<file path="src/rtl/umi_to_sb_packer.sv">
// UMI-to-switchboard transmit bridge: packs each UMI beat into one flit and buffers it in a
// small FIFO, deriving the routing destination and the end-of-message flag on entry.
module umi_to_sb_packer #(
    parameter int unsigned DW       = 256,
    parameter int unsigned AW       = 64,
    parameter int unsigned CW       = 32,
    parameter int unsigned DEPTH    = 4,
    parameter int unsigned DEST_LSB = 40,
    parameter int unsigned EOM_BIT  = 22
) (
    input  logic                      clk,
    input  logic                      reset,
    input  logic                      umi_valid,
    output logic                      umi_ready,
    input  logic [CW-1:0]             umi_cmd,
    input  logic [AW-1:0]             umi_dstaddr,
    input  logic [AW-1:0]             umi_srcaddr,
    input  logic [DW-1:0]             umi_data,
    output logic                      sb_valid,
    input  logic                      sb_ready,
    output logic [DW+2*AW+CW-1:0]     sb_data,
    output logic [31:0]               sb_dest,
    output logic                      sb_last,
    output logic [$clog2(DEPTH):0]    level,
    output logic [31:0]               pkt_count
);

    localparam int unsigned FW = DW + 2 * AW + CW;
    localparam int unsigned PW = $clog2(DEPTH);
    localparam int unsigned LW = PW + 1;

    logic [FW-1:0]    data_mem [DEPTH];
    logic [31:0]      dest_mem [DEPTH];
    logic [DEPTH-1:0] last_mem;

    logic [PW-1:0] wr_ptr_q, wr_ptr_d;
    logic [PW-1:0] rd_ptr_q, rd_ptr_d;
    logic [LW-1:0] level_q, level_d;
    logic [31:0]   pkt_count_q, pkt_count_d;

    logic          push;
    logic          pop;
    logic [31:0]   dest_in;

    // Ready depends only on registered occupancy, so a pop never frees a slot in the same cycle.
    assign umi_ready = (level_q != LW'(DEPTH));
    assign sb_valid  = (level_q != '0);
    assign push      = umi_valid && umi_ready;
    assign pop       = sb_valid && sb_ready;

    // Shifting zero-fills destination bits that lie above the top of dstaddr.
    assign dest_in   = 32'(umi_dstaddr >> DEST_LSB);

    always_comb begin
        wr_ptr_d    = wr_ptr_q;
        rd_ptr_d    = rd_ptr_q;
        level_d     = level_q;
        pkt_count_d = pkt_count_q;
        if (push) begin
            wr_ptr_d = wr_ptr_q + PW'(1);
        end
        if (pop) begin
            rd_ptr_d = rd_ptr_q + PW'(1);
            if (last_mem[rd_ptr_q]) begin
                pkt_count_d = pkt_count_q + 32'd1;
            end
        end
        if (push && !pop) begin
            level_d = level_q + LW'(1);
        end else if (pop && !push) begin
            level_d = level_q - LW'(1);
        end
    end

    always_ff @(posedge clk) begin
        if (reset) begin
            wr_ptr_q    <= '0;
            rd_ptr_q    <= '0;
            level_q     <= '0;
            pkt_count_q <= '0;
        end else begin
            wr_ptr_q    <= wr_ptr_d;
            rd_ptr_q    <= rd_ptr_d;
            level_q     <= level_d;
            pkt_count_q <= pkt_count_d;
        end
    end

    // Storage is not reset; contents are only observable while level is non-zero.
    always_ff @(posedge clk) begin
        if (push && !reset) begin
            data_mem[wr_ptr_q] <= {umi_data, umi_srcaddr, umi_dstaddr, umi_cmd};
            dest_mem[wr_ptr_q] <= dest_in;
            last_mem[wr_ptr_q] <= umi_cmd[EOM_BIT];
        end
    end

    assign sb_data   = data_mem[rd_ptr_q];
    assign sb_dest   = dest_mem[rd_ptr_q];
    assign sb_last   = last_mem[rd_ptr_q];
    assign level     = level_q;
    assign pkt_count = pkt_count_q;

endmodule
</file>
<file path="config.mk">
export PLATFORM = ihp-sg13g2
export DESIGN_NAME = umi_to_sb_packer
export DESIGN_NICKNAME = d
export VERILOG_FILES = /design/src/rtl/umi_to_sb_packer.sv
export SDC_FILE = /design/constraint.sdc
export NUM_CORES = 1
export LEC_CHECK = 0
export ABC_AREA = 1
export BUFFER_PORTS_ARGS = -buffer_cell sg13g2_buf_4
export CELL_PAD_IN_SITES_DETAIL_PLACEMENT = 1
export CELL_PAD_IN_SITES_GLOBAL_PLACEMENT = 2
export CORE_ASPECT_RATIO = 1.2
export CORE_UTILIZATION = 39
export DETAILED_ROUTE_END_ITERATION = 7
export PLACE_DENSITY_LB_ADDON = 0.3
export SYNTH_ARGS = -nofsm -noshare
export SYNTH_HDL_FRONTEND = slang
export SYNTH_SLANG_ARGS = --single-unit
</file>
<file path="constraint.sdc">
create_clock -name clk -period 2.6 [get_ports clk]
set_clock_uncertainty 0.2 [all_clocks]
set_input_delay 0.78 -clock clk [delete_from_list [all_inputs] [get_ports clk]]
set_output_delay 0.78 -clock clk [all_outputs]
set_load 0.01 [all_outputs]
</file>
==> results of run 1 <==
-- where the power goes --
part           switching, mW  total [mW]  internal [mW]
sequential              2.85        49.1           46.2
clock                   8.17        23.5           15.3
combinational           9.44        18.1           8.65
-- cell usage after synthesis --
cell	n
a21oi_1	837
a221oi_1	1
a22oi_1	417
and2_1	4
buf_1	718
buf_4	2
buf_8	1
dfrbpq_1	1705
inv_1	443
inv_2	1
inv_4	2
nand2_1	2522
nand2_2	4
nand2b_1	1
nand3_1	5
nand4_1	10
nor2_1	42
nor2_2	3
nor2b_1	9
nor2b_2	2
nor3_1	38
nor3_2	4
nor4_1	1
o21ai_1	1667
or2_1	1
tiehi	1
tielo	1
-- flip-flops by register name, summed over array words and instances (netlist names), named ones only --
| name | cells |
|---|---|
| wr_ptr_q | 2 |
| last_mem | 3 |
| rd_ptr_q | 2 |
| data_mem | 1661 |
| level | 3 |
| pkt_count | 32 |
-- kinds of logic after synthesis --
kind of cell	after synthesis	share of synthesized area (%)
buffers and inverters	1167	5.59
AND/OR/NAND/NOR	2646	14.1
flip-flops	1705	60.6
AO/OA/AOI/OAI	2922	19.8
other	2	0.0105
-- per-layer routing --
layer | routed length (um) | GRT usage [%] | share of wire [%]
Metal3 | 155000 | 17.9 | 42
Metal4 | 7520 | 0.179 | 2.0
Metal5 | 0 | 0 | 0
Metal2 | 206000 | 29.4 | 56
-- per-stage QoR --
step           hold slack [ns]  std cells  setup TNS [ns]  utilization [%]
5_1_grt                 0.0995      11900          -70.17             54.6
2_1_floorplan           0.0680      10200               0                -
3_3_place_gp            0.0771      11500         -0.0936             48.2
6_report                0.0873      11900        -0.00933             54.6
3_5_place_dp            0.0808      11500         -0.0572             48.2
4_1_cts                 0.0886      11900          -39.98             54.2
-- worst max-delay path: cells and delay by family (launching register included) --
kind / cells / cell delay [ns]
buffers and inverters: 4 / 0.67
AO/OA/AOI/OAI: 2 / 0.25
flip-flops: 1 / 0.24
-- final cells by class --
type | count | area, um2 | share of cell area (%)
Sequential cell | 1705 | 83500 | 43.6
Multi-Input combinational cell | 5568 | 48100 | 25.1
Timing Repair Buffer | 2182 | 32600 | 17.0
Tie cell | 1713 | 12400 | 6.49
Clock buffer | 274 | 12400 | 6.49
Inverter | 446 | 2460 | 1.28
Clock inverter | 1 | 5.44 | 0.00284
-- timing repair --
item / in CTS / in global routing
pin swaps: 206 / 125
endpoints found under the setup margin: 439 / 438
resized for setup: 1100 / 172
setup buffers: 75 / 22
hold buffers: 0 / 0
-- worst paths after layout --
path,start,end,depth (start not counted)
worst max-delay path,flip-flop,sb_data[389],6
worst max register to register,rd_ptr_q[0],pkt_count[15],15
worst min-delay path,data_mem[0][232],data_mem[0][232],2
worst min register to register,data_mem[0][232],data_mem[0][232],2
==> results.tsv, run 1 <==
metric	value	unit
outcome	finished, violations left	
failing checks	max-fanout violations, negative setup slack	
Final WS setup	-0.00933	ns
layout cell share with drive strength beyond 1	18.2	%
FF+latch count, synth	1705	
via count	67200	
Crit-path slowest cell	dfrbpq_2	
largest stage delay on the critical path	0.24	ns
vias per std cell	5.65	
First DRT Iteration DRCs	3052	
Final Total Pwr	90.7	mW
Boundary Pins	906	
slew margin rel.	85.2	%
htree depth	5	
most frequent cells in the layout	nand2_1 (2506), tiehi (1705), dfrbpq_1 (1703), o21ai_1 (1667), buf_4 (1048)	
Worst Path Max Fanout	8	
WL final	368000	um
number of fill cells	22700	
CTS Root Cell	buf_16	
number of global-route vias before repair	71800	
register area share after synthesis	60.6	%
PD cells	473	nW/um2
final setup vio count	1	
crit end category	output port	
most common cell after layout, fill and taps aside	nand2_1	
worst skew pair latency	0.46	ns
Worst EP arrival	1.63	ns
Worst Hold Class	flip-flop to flip-flop	
die height	686	um
nature of the critical path startpoint	flip-flop	
hpwl dp	289000	um
leakage power	10300	nW
Max Slew Vio Count	0	
largest net degree at the start of global routing	17	
CTS tree	done	
Max VDD drop	18.0	mV
number of unique standard cell types used by synthesis	27	
fmax	383	MHz
final period utilization	100	%
Final Hold Fails	0	
Netlist Area Pre-Place	138000	um2
CTS max path bufs	4	
pre-CTS WS	-0.0491	ns
clock slew at reported path FFs	0.02	ns
n_diodes	0	
Rows	171	
cell taking the most area after synthesis	dfrbpq_1	
routed len/inst	31.0	um
Post-Syn Instances	8442	
Mean Syn Cell Area	16.3	um2
GRT Util Overall	11.6	%
cts bufs inserted	263	
initial antenna violation count	0	
Nets	12300	
unrepaired setup endpoints after global routing	yes	
TAP cells	0	
max-cap viol count	0	
max-fanout violation count	1	
Period minus WS final	2.61	ns
total gr overflow	0	
Clock Sinks	1705	
area delta synth->final	38.9	%
instance area at placement	169000	um2
core area	351000	um2
Slew @ Worst Pin	0.370	ns
crit path cell chain	buf_16 > buf_1 > buf_2 > a21oi_2 > a22oi_1 > buf_4	
I/O Buffers	897	
Yosys Warn Count	1	
antenna viol nets, final	0	
Pre-antenna DRT Iters	5	
starting density of the core	39.3	%
drc violations	0	
top cell type's share of synthesized area	60.6	%
Synth area leaders	dfrbpq_1 (61%), nand2_1 (13%), o21ai_1 (11%)	
setup slack, reg-to-reg	0.35	ns
Finished Cell Area	192000	um2
critical path class	flip-flop to output port	
Die ar.	397000	um2
first-pass GRT wire length	547000	um
critical path required time	1.62	ns
gp weighted congestion	0.572	
Die X	578	um
No activity file was read; power rests on OpenSTA's default activity.
==> run 2: changes to the inputs <==
--- a/config.mk
+++ b/config.mk
@@ -14,4 +14,5 @@
 export DETAILED_ROUTE_END_ITERATION = 7
 export PLACE_DENSITY_LB_ADDON = 0.3
+export SETUP_SLACK_MARGIN = 0.05
 export SYNTH_ARGS = -nofsm -noshare
 export SYNTH_HDL_FRONTEND = slang
==> constraint.sdc (replaced) <==
create_clock -name clk -period 2.6 [get_ports clk]
set_clock_uncertainty 0.2 [all_clocks]
set_input_delay 0.52 -clock clk [delete_from_list [all_inputs] [get_ports clk]]
set_output_delay 0.52 -clock clk [all_outputs]
set_load 0.01 [all_outputs]
==> results.tsv, run 2 (synthesis gave the netlist of run 1 again) <==
metric	value	unit	change
gp weighted congestion	0.569		was 0.572
Slew @ Worst Pin	0.386	ns	was 0.370 ns
CP most frequent cell	buf_4		
Max Slew Vio Count	0		unchanged
I/O Buffers	897		unchanged
crit end category	output port		unchanged
First DRT Iteration DRCs	3287		was 3052
unrepaired setup endpoints after global routing	yes		unchanged
clock slew at reported path FFs	0.03	ns	was 0.02 ns
Clock Sinks	1705		unchanged
WL final	367000	um	was 368000 um
htree depth	5		unchanged
CP Depth	8		was 6
Period minus WS final	2.36	ns	was 2.61 ns
Die X	578	um	unchanged
Final Non-Filler Cells	12100		was 11900
antenna viol nets, final	0		unchanged
CTS Root Cell	buf_16		unchanged
crit path cell chain	buf_8 > buf_8 > buf_4 > buf_2 > buf_4 > a21oi_1 > a22oi_1 > buf_4		was buf_16 > buf_1 > buf_2 > a21oi_2 > a22oi_1 > buf_4
worst skew pair latency	0.45	ns	was 0.46 ns
starting density of the core	39.3	%	unchanged
core area	351000	um2	unchanged
Max VDD drop	21.1	mV	was 18.0 mV
max-cap viol count	0		unchanged
fmax	423	MHz	was 383 MHz
Worst Path Max Fanout	8		unchanged
critical path class	flip-flop to output port		unchanged
max-fanout violation count	1		unchanged
Pre-antenna DRT Iters	5		unchanged
via count	68000		was 67200
CTS tree	done		unchanged
Worst Hold Class	flip-flop to flip-flop		unchanged
outcome	finished, violations left		unchanged
Die ar.	397000	um2	unchanged
Largest Register	data_mem		unchanged
Crit-path slowest cell	dfrbpq_2		unchanged
r2r worst-path depth	12		was 15
Buf/Inv on CP	6		was 4
Nets	12500		was 12300
leakage power	10300	nW	about the same
most common cell after layout, fill and taps aside	nand2_1		unchanged
final period utilization	90.9	%	was 100%
PD cells	472	nW/um2	was 473 nW/um2
TAP cells	0		unchanged
number of global-route vias before repair	72400		was 71800
total gr overflow	0		unchanged
critical path's top delay family	buffers and inverters		unchanged
placed instance count	11500		about the same
largest net degree at the start of global routing	17		unchanged
Rows	171		unchanged
cts bufs inserted	263		unchanged
area delta synth->final	36.9	%	was 38.9%
most frequent cells in the layout	nand2_1 (2514), tiehi (1705), dfrbpq_1 (1703), o21ai_1 (1667), buf_4 (1062)		was nand2_1 (2506), tiehi (1705), dfrbpq_1 (1703), o21ai_1 (1667), buf_4 (1048)
drc violations	0		unchanged
first-pass GRT wire length	545000	um	was 547000 um
Boundary Pins	906		unchanged
Worst EP arrival	1.64	ns	was 1.63 ns
hpwl dp	289000	um	about the same
final setup vio count	0		was 1
routed len/inst	30.2	um	was 31.0 um
setup slack, reg-to-reg	0.39	ns	was 0.35 ns
nature of the critical path startpoint	flip-flop		unchanged
GRT Util Overall	11.5	%	was 11.6%
max FFs per register	1661		unchanged
CTS max path bufs	4		unchanged
Final Total Pwr	89.2	mW	was 90.7 mW
die height	686	um	unchanged
slew margin rel.	84.6	%	was 85.2%
initial antenna violation count	2		was 0
critical path required time	1.88	ns	was 1.62 ns
vias per std cell	5.60		was 5.65
Final Hold Fails	0		unchanged
failing checks	max-fanout violations		was max-fanout violations, negative setup slack
Min Hold Slack	0.0861	ns	was 0.0873 ns
layout cell share with drive strength beyond 1	13.5	%	was 18.2%
Min-Delay Path Depth	2		unchanged
largest stage delay on the critical path	0.21	ns	was 0.24 ns
final setup TNS	0	ns	was -0.00933 ns
-- run 2: final timing paths --
check / start / endpoint
hold reg to reg: data_mem[0][62] / data_mem[0][62]
setup / recovery: flip-flop / sb_data[64]
hold / removal: data_mem[0][62] / data_mem[0][62]
setup reg to reg: level[0] / data_mem[0][219]
-- run 2: power breakdown --
group / switching [mW] / internal, mW
Combinational: 9.12 / 7.61
Sequential: 2.78 / 46.2
Clock: 8.10 / 15.3
-- run 2: cell type report --
class / count / area (um2)
diodes: 1 / 5.44
multi-input cells: 5568 / 46700
clock inverters: 1 / 5.44
clock buffers: 274 / 12400
flip-flops and latches: 1705 / 83500
inverters: 446 / 2440
tie cells: 1713 / 12400
fillers: 23000 / 162000
repair buffers: 2431 / 31300
-- run 2: metal layers --
metal / wire length [um] / track usage, %
Metal2: 202000 / 28.9
Metal3: 156000 / 18.0
Metal4: 8120 / 0.155
Metal5: 255 / 0.0161
-- run 2: stage by stage --
step                utilization, %  cell area, um2  worst slack, ns
floorplan                        -          150000            0.521
global placement              47.7          167000            0.244
detailed placement            47.7          167000            0.256
CTS                           53.4          187000           0.0112
global route                  53.9          189000          -0.0391
finish                        53.9          189000            0.237
-- run 2: repair_timing --
| action | 4_1_cts | 5_1_grt |
|---|---|---|
| endpoints found under the hold margin | 1378 | 4 |
| gates resized for setup | 323 | 276 |
| pin swaps | 54 | 110 |
| setup buffers | 2 | 8 |
| setup endpoints to repair | 386 | 361 |
| hold buffers | 376 | 3 |
-- run 2: worst min-delay path, stage by stage (launching register included) --
cell,delay (ns)
dfrbpq_1,0.17
nand2_1,0.04
o21ai_1,0.04
==> run 3: changes to the inputs <==
Settings changed: CORE_MARGIN set to 20.
==> results.tsv, run 3 (synthesis gave the netlist of run 1 again) <==
metric	value	unit	change
leakage power	10200	nW	was 10300 nW
routed len/inst	30.5	um	was 30.2 um
routed wl Metal4	6880	um	was 8120 um
vias per std cell	5.57		was 5.60
max-fanout violation count	1		unchanged
first-pass GRT wire length	545000	um	about the same
Die ar.	403000	um2	was 397000 um2
TAP cells	0		unchanged
Final WS setup	0.187	ns	was 0.237 ns
starting density of the core	39.3	%	unchanged
GRT Util Overall	11.3	%	was 11.5%
Rows	171		unchanged
die height	691	um	was 686 um
Nets	12600		was 12500
critical path class	flip-flop to output port		unchanged
Min Hold Slack	0.0854	ns	was 0.0861 ns
layout cell share with drive strength beyond 1	15.5	%	was 13.5%
I/O Buffers	897		unchanged
unrepaired setup endpoints after global routing	yes		unchanged
slew margin rel.	84.2	%	was 84.6%
DR WL Metal3	163000	um	was 156000 um
cts bufs inserted	263		unchanged
max-cap viol count	0		unchanged
Largest Register	data_mem		unchanged
hpwl dp	289000	um	about the same
CTS Root Cell	buf_16		unchanged
CTS max path bufs	4		unchanged
nature of the critical path startpoint	flip-flop		unchanged
Pre-antenna DRT Iters	5		unchanged
Worst Hold Class	flip-flop to flip-flop		unchanged
critical path required time	1.88	ns	about the same
PD cells	467	nW/um2	was 472 nW/um2
Max VDD drop	28.5	mV	was 21.1 mV
via count	67800		was 68000
largest net degree at the start of global routing	17		unchanged
most frequent cells in the layout	nand2_1 (2403), tiehi (1705), dfrbpq_1 (1703), o21ai_1 (1667), buf_4 (993)		was nand2_1 (2514), tiehi (1705), dfrbpq_1 (1703), o21ai_1 (1667), buf_4 (1062)
drc violations	0		unchanged
number of fill cells	22600		was 23000
htree depth	5		unchanged
final setup TNS	0	ns	unchanged
area delta synth->final	40.6	%	was 36.9%
length of routed wiring on Metal2	202000	um	about the same
number of global-route vias before repair	72100		was 72400
initial antenna violation count	5		was 2
final setup vio count	0		unchanged
Finished Cell Area	194000	um2	was 189000 um2
WL final	372000	um	was 367000 um
Boundary Pins	906		unchanged
most common cell after layout, fill and taps aside	nand2_1		unchanged
First DRT Iteration DRCs	3145		was 3287
Period minus WS final	2.41	ns	was 2.36 ns
Die X	583	um	was 578 um
Max Slew Vio Count	0		unchanged
gp weighted congestion	0.558		was 0.569
outcome	finished, violations left		unchanged
instance area at placement	167000	um2	about the same
Slew @ Worst Pin	0.396	ns	was 0.386 ns
max FFs per register	1661		unchanged
final period utilization	92.8	%	was 90.9%
Clock Sinks	1705		unchanged
pre-CTS WS	0.0974	ns	was 0.256 ns
crit end category	output port		unchanged
failing checks	max-fanout violations		unchanged
core area	351000	um2	unchanged
total gr overflow	0		unchanged
clock slew at reported path FFs	0.03	ns	about the same
Worst EP arrival	1.69	ns	was 1.64 ns
CTS tree	done		unchanged
worst skew pair latency	0.45	ns	about the same
fmax	414	MHz	was 423 MHz
Final Hold Fails	0		unchanged
n_diodes	0		was 1
Worst Path Max Fanout	8		unchanged
antenna viol nets, final	0		unchanged
## run 3: changes by cell type in the layout (fill, tap and decap cells not counted)
cell / before / now
buf_16: 288 / 369
buf_4: 1062 / 993
dlygate4sd3_1: 379 / 389
a21oi_2: 5 / 64
a21oi_1: 832 / 773
inv_4: 2 / 4
buf_2: 151 / 139
nand2_2: 12 / 123
buf_1: 723 / 673
nand2_1: 2514 / 2403
buf_8: 102 / 187
antennanp: 1 / 0
inv_2: 3 / 1
## run 3: final timing paths
check | to | startpoint | slack, ns | cells after the start
worst min register to register | data_mem[0][260] | data_mem[0][260] | 0.09 | 2
worst max register to register | data_mem[0][329] | level[1] | 0.36 | 11
worst min-delay path | data_mem[0][260] | data_mem[0][260] | 0.09 | 2
worst max-delay path | sb_data[209] | flip-flop | 0.19 | 8
## run 3: layout make-up
class	count	area, um2	share of cell area [%]
Multi-Input combinational cell	5568	47500	24.5
Tie cell	1713	12400	6.41
Sequential cell	1705	83500	43.1
Clock buffer	274	12400	6.41
Timing Repair Buffer	2476	35600	18.4
Inverter	446	2450	1.26
Clock inverter	1	5.44	0.00281
## run 3: per-stage QoR
| step | cells | utilization [%] | total power [mW] |
|---|---|---|---|
| 3_5_place_dp | 11500 | 47.6 | 64.7 |
| 3_3_place_gp | 11500 | 47.6 | 64.0 |
| 5_1_grt | 12200 | 55.3 | 94.1 |
| 6_report | 12200 | 55.3 | 90.5 |
| 2_1_floorplan | 10200 | - | 56.2 |
| 4_1_cts | 12100 | 53.8 | 89.5 |
## run 3: critical path: stages, from the launching register on
cell and delay (ns):
dfrbpq_2 0.23, inv_4 0.06, buf_16 0.10, buf_2 0.09
buf_8 0.09, buf_8 0.08, nand2_1 0.05, a22oi_1 0.32
buf_4 0.22
## run 3: power by group
group / switching [mW] / internal (mW)
clock network: 8.11 / 15.3
registers: 2.82 / 46.2
logic: 9.41 / 8.66
## run 3: routing by layer
layer	GRT usage [%]	part of all wire [%]
Metal5	0	0.039
Metal3	18.4	44
Metal4	0.152	1.9
Metal2	27.6	54
## run 3: repair_timing
| item | 4_1_cts | 5_1_grt |
|---|---|---|
| gates resized for setup | 581 | 570 |
| pin swaps | 109 | 202 |
| endpoints found under the setup margin | 425 | 341 |
| hold buffers | 385 | 4 |
| setup buffers | 14 | 54 |
| hold endpoints to repair | 1457 | 4 |
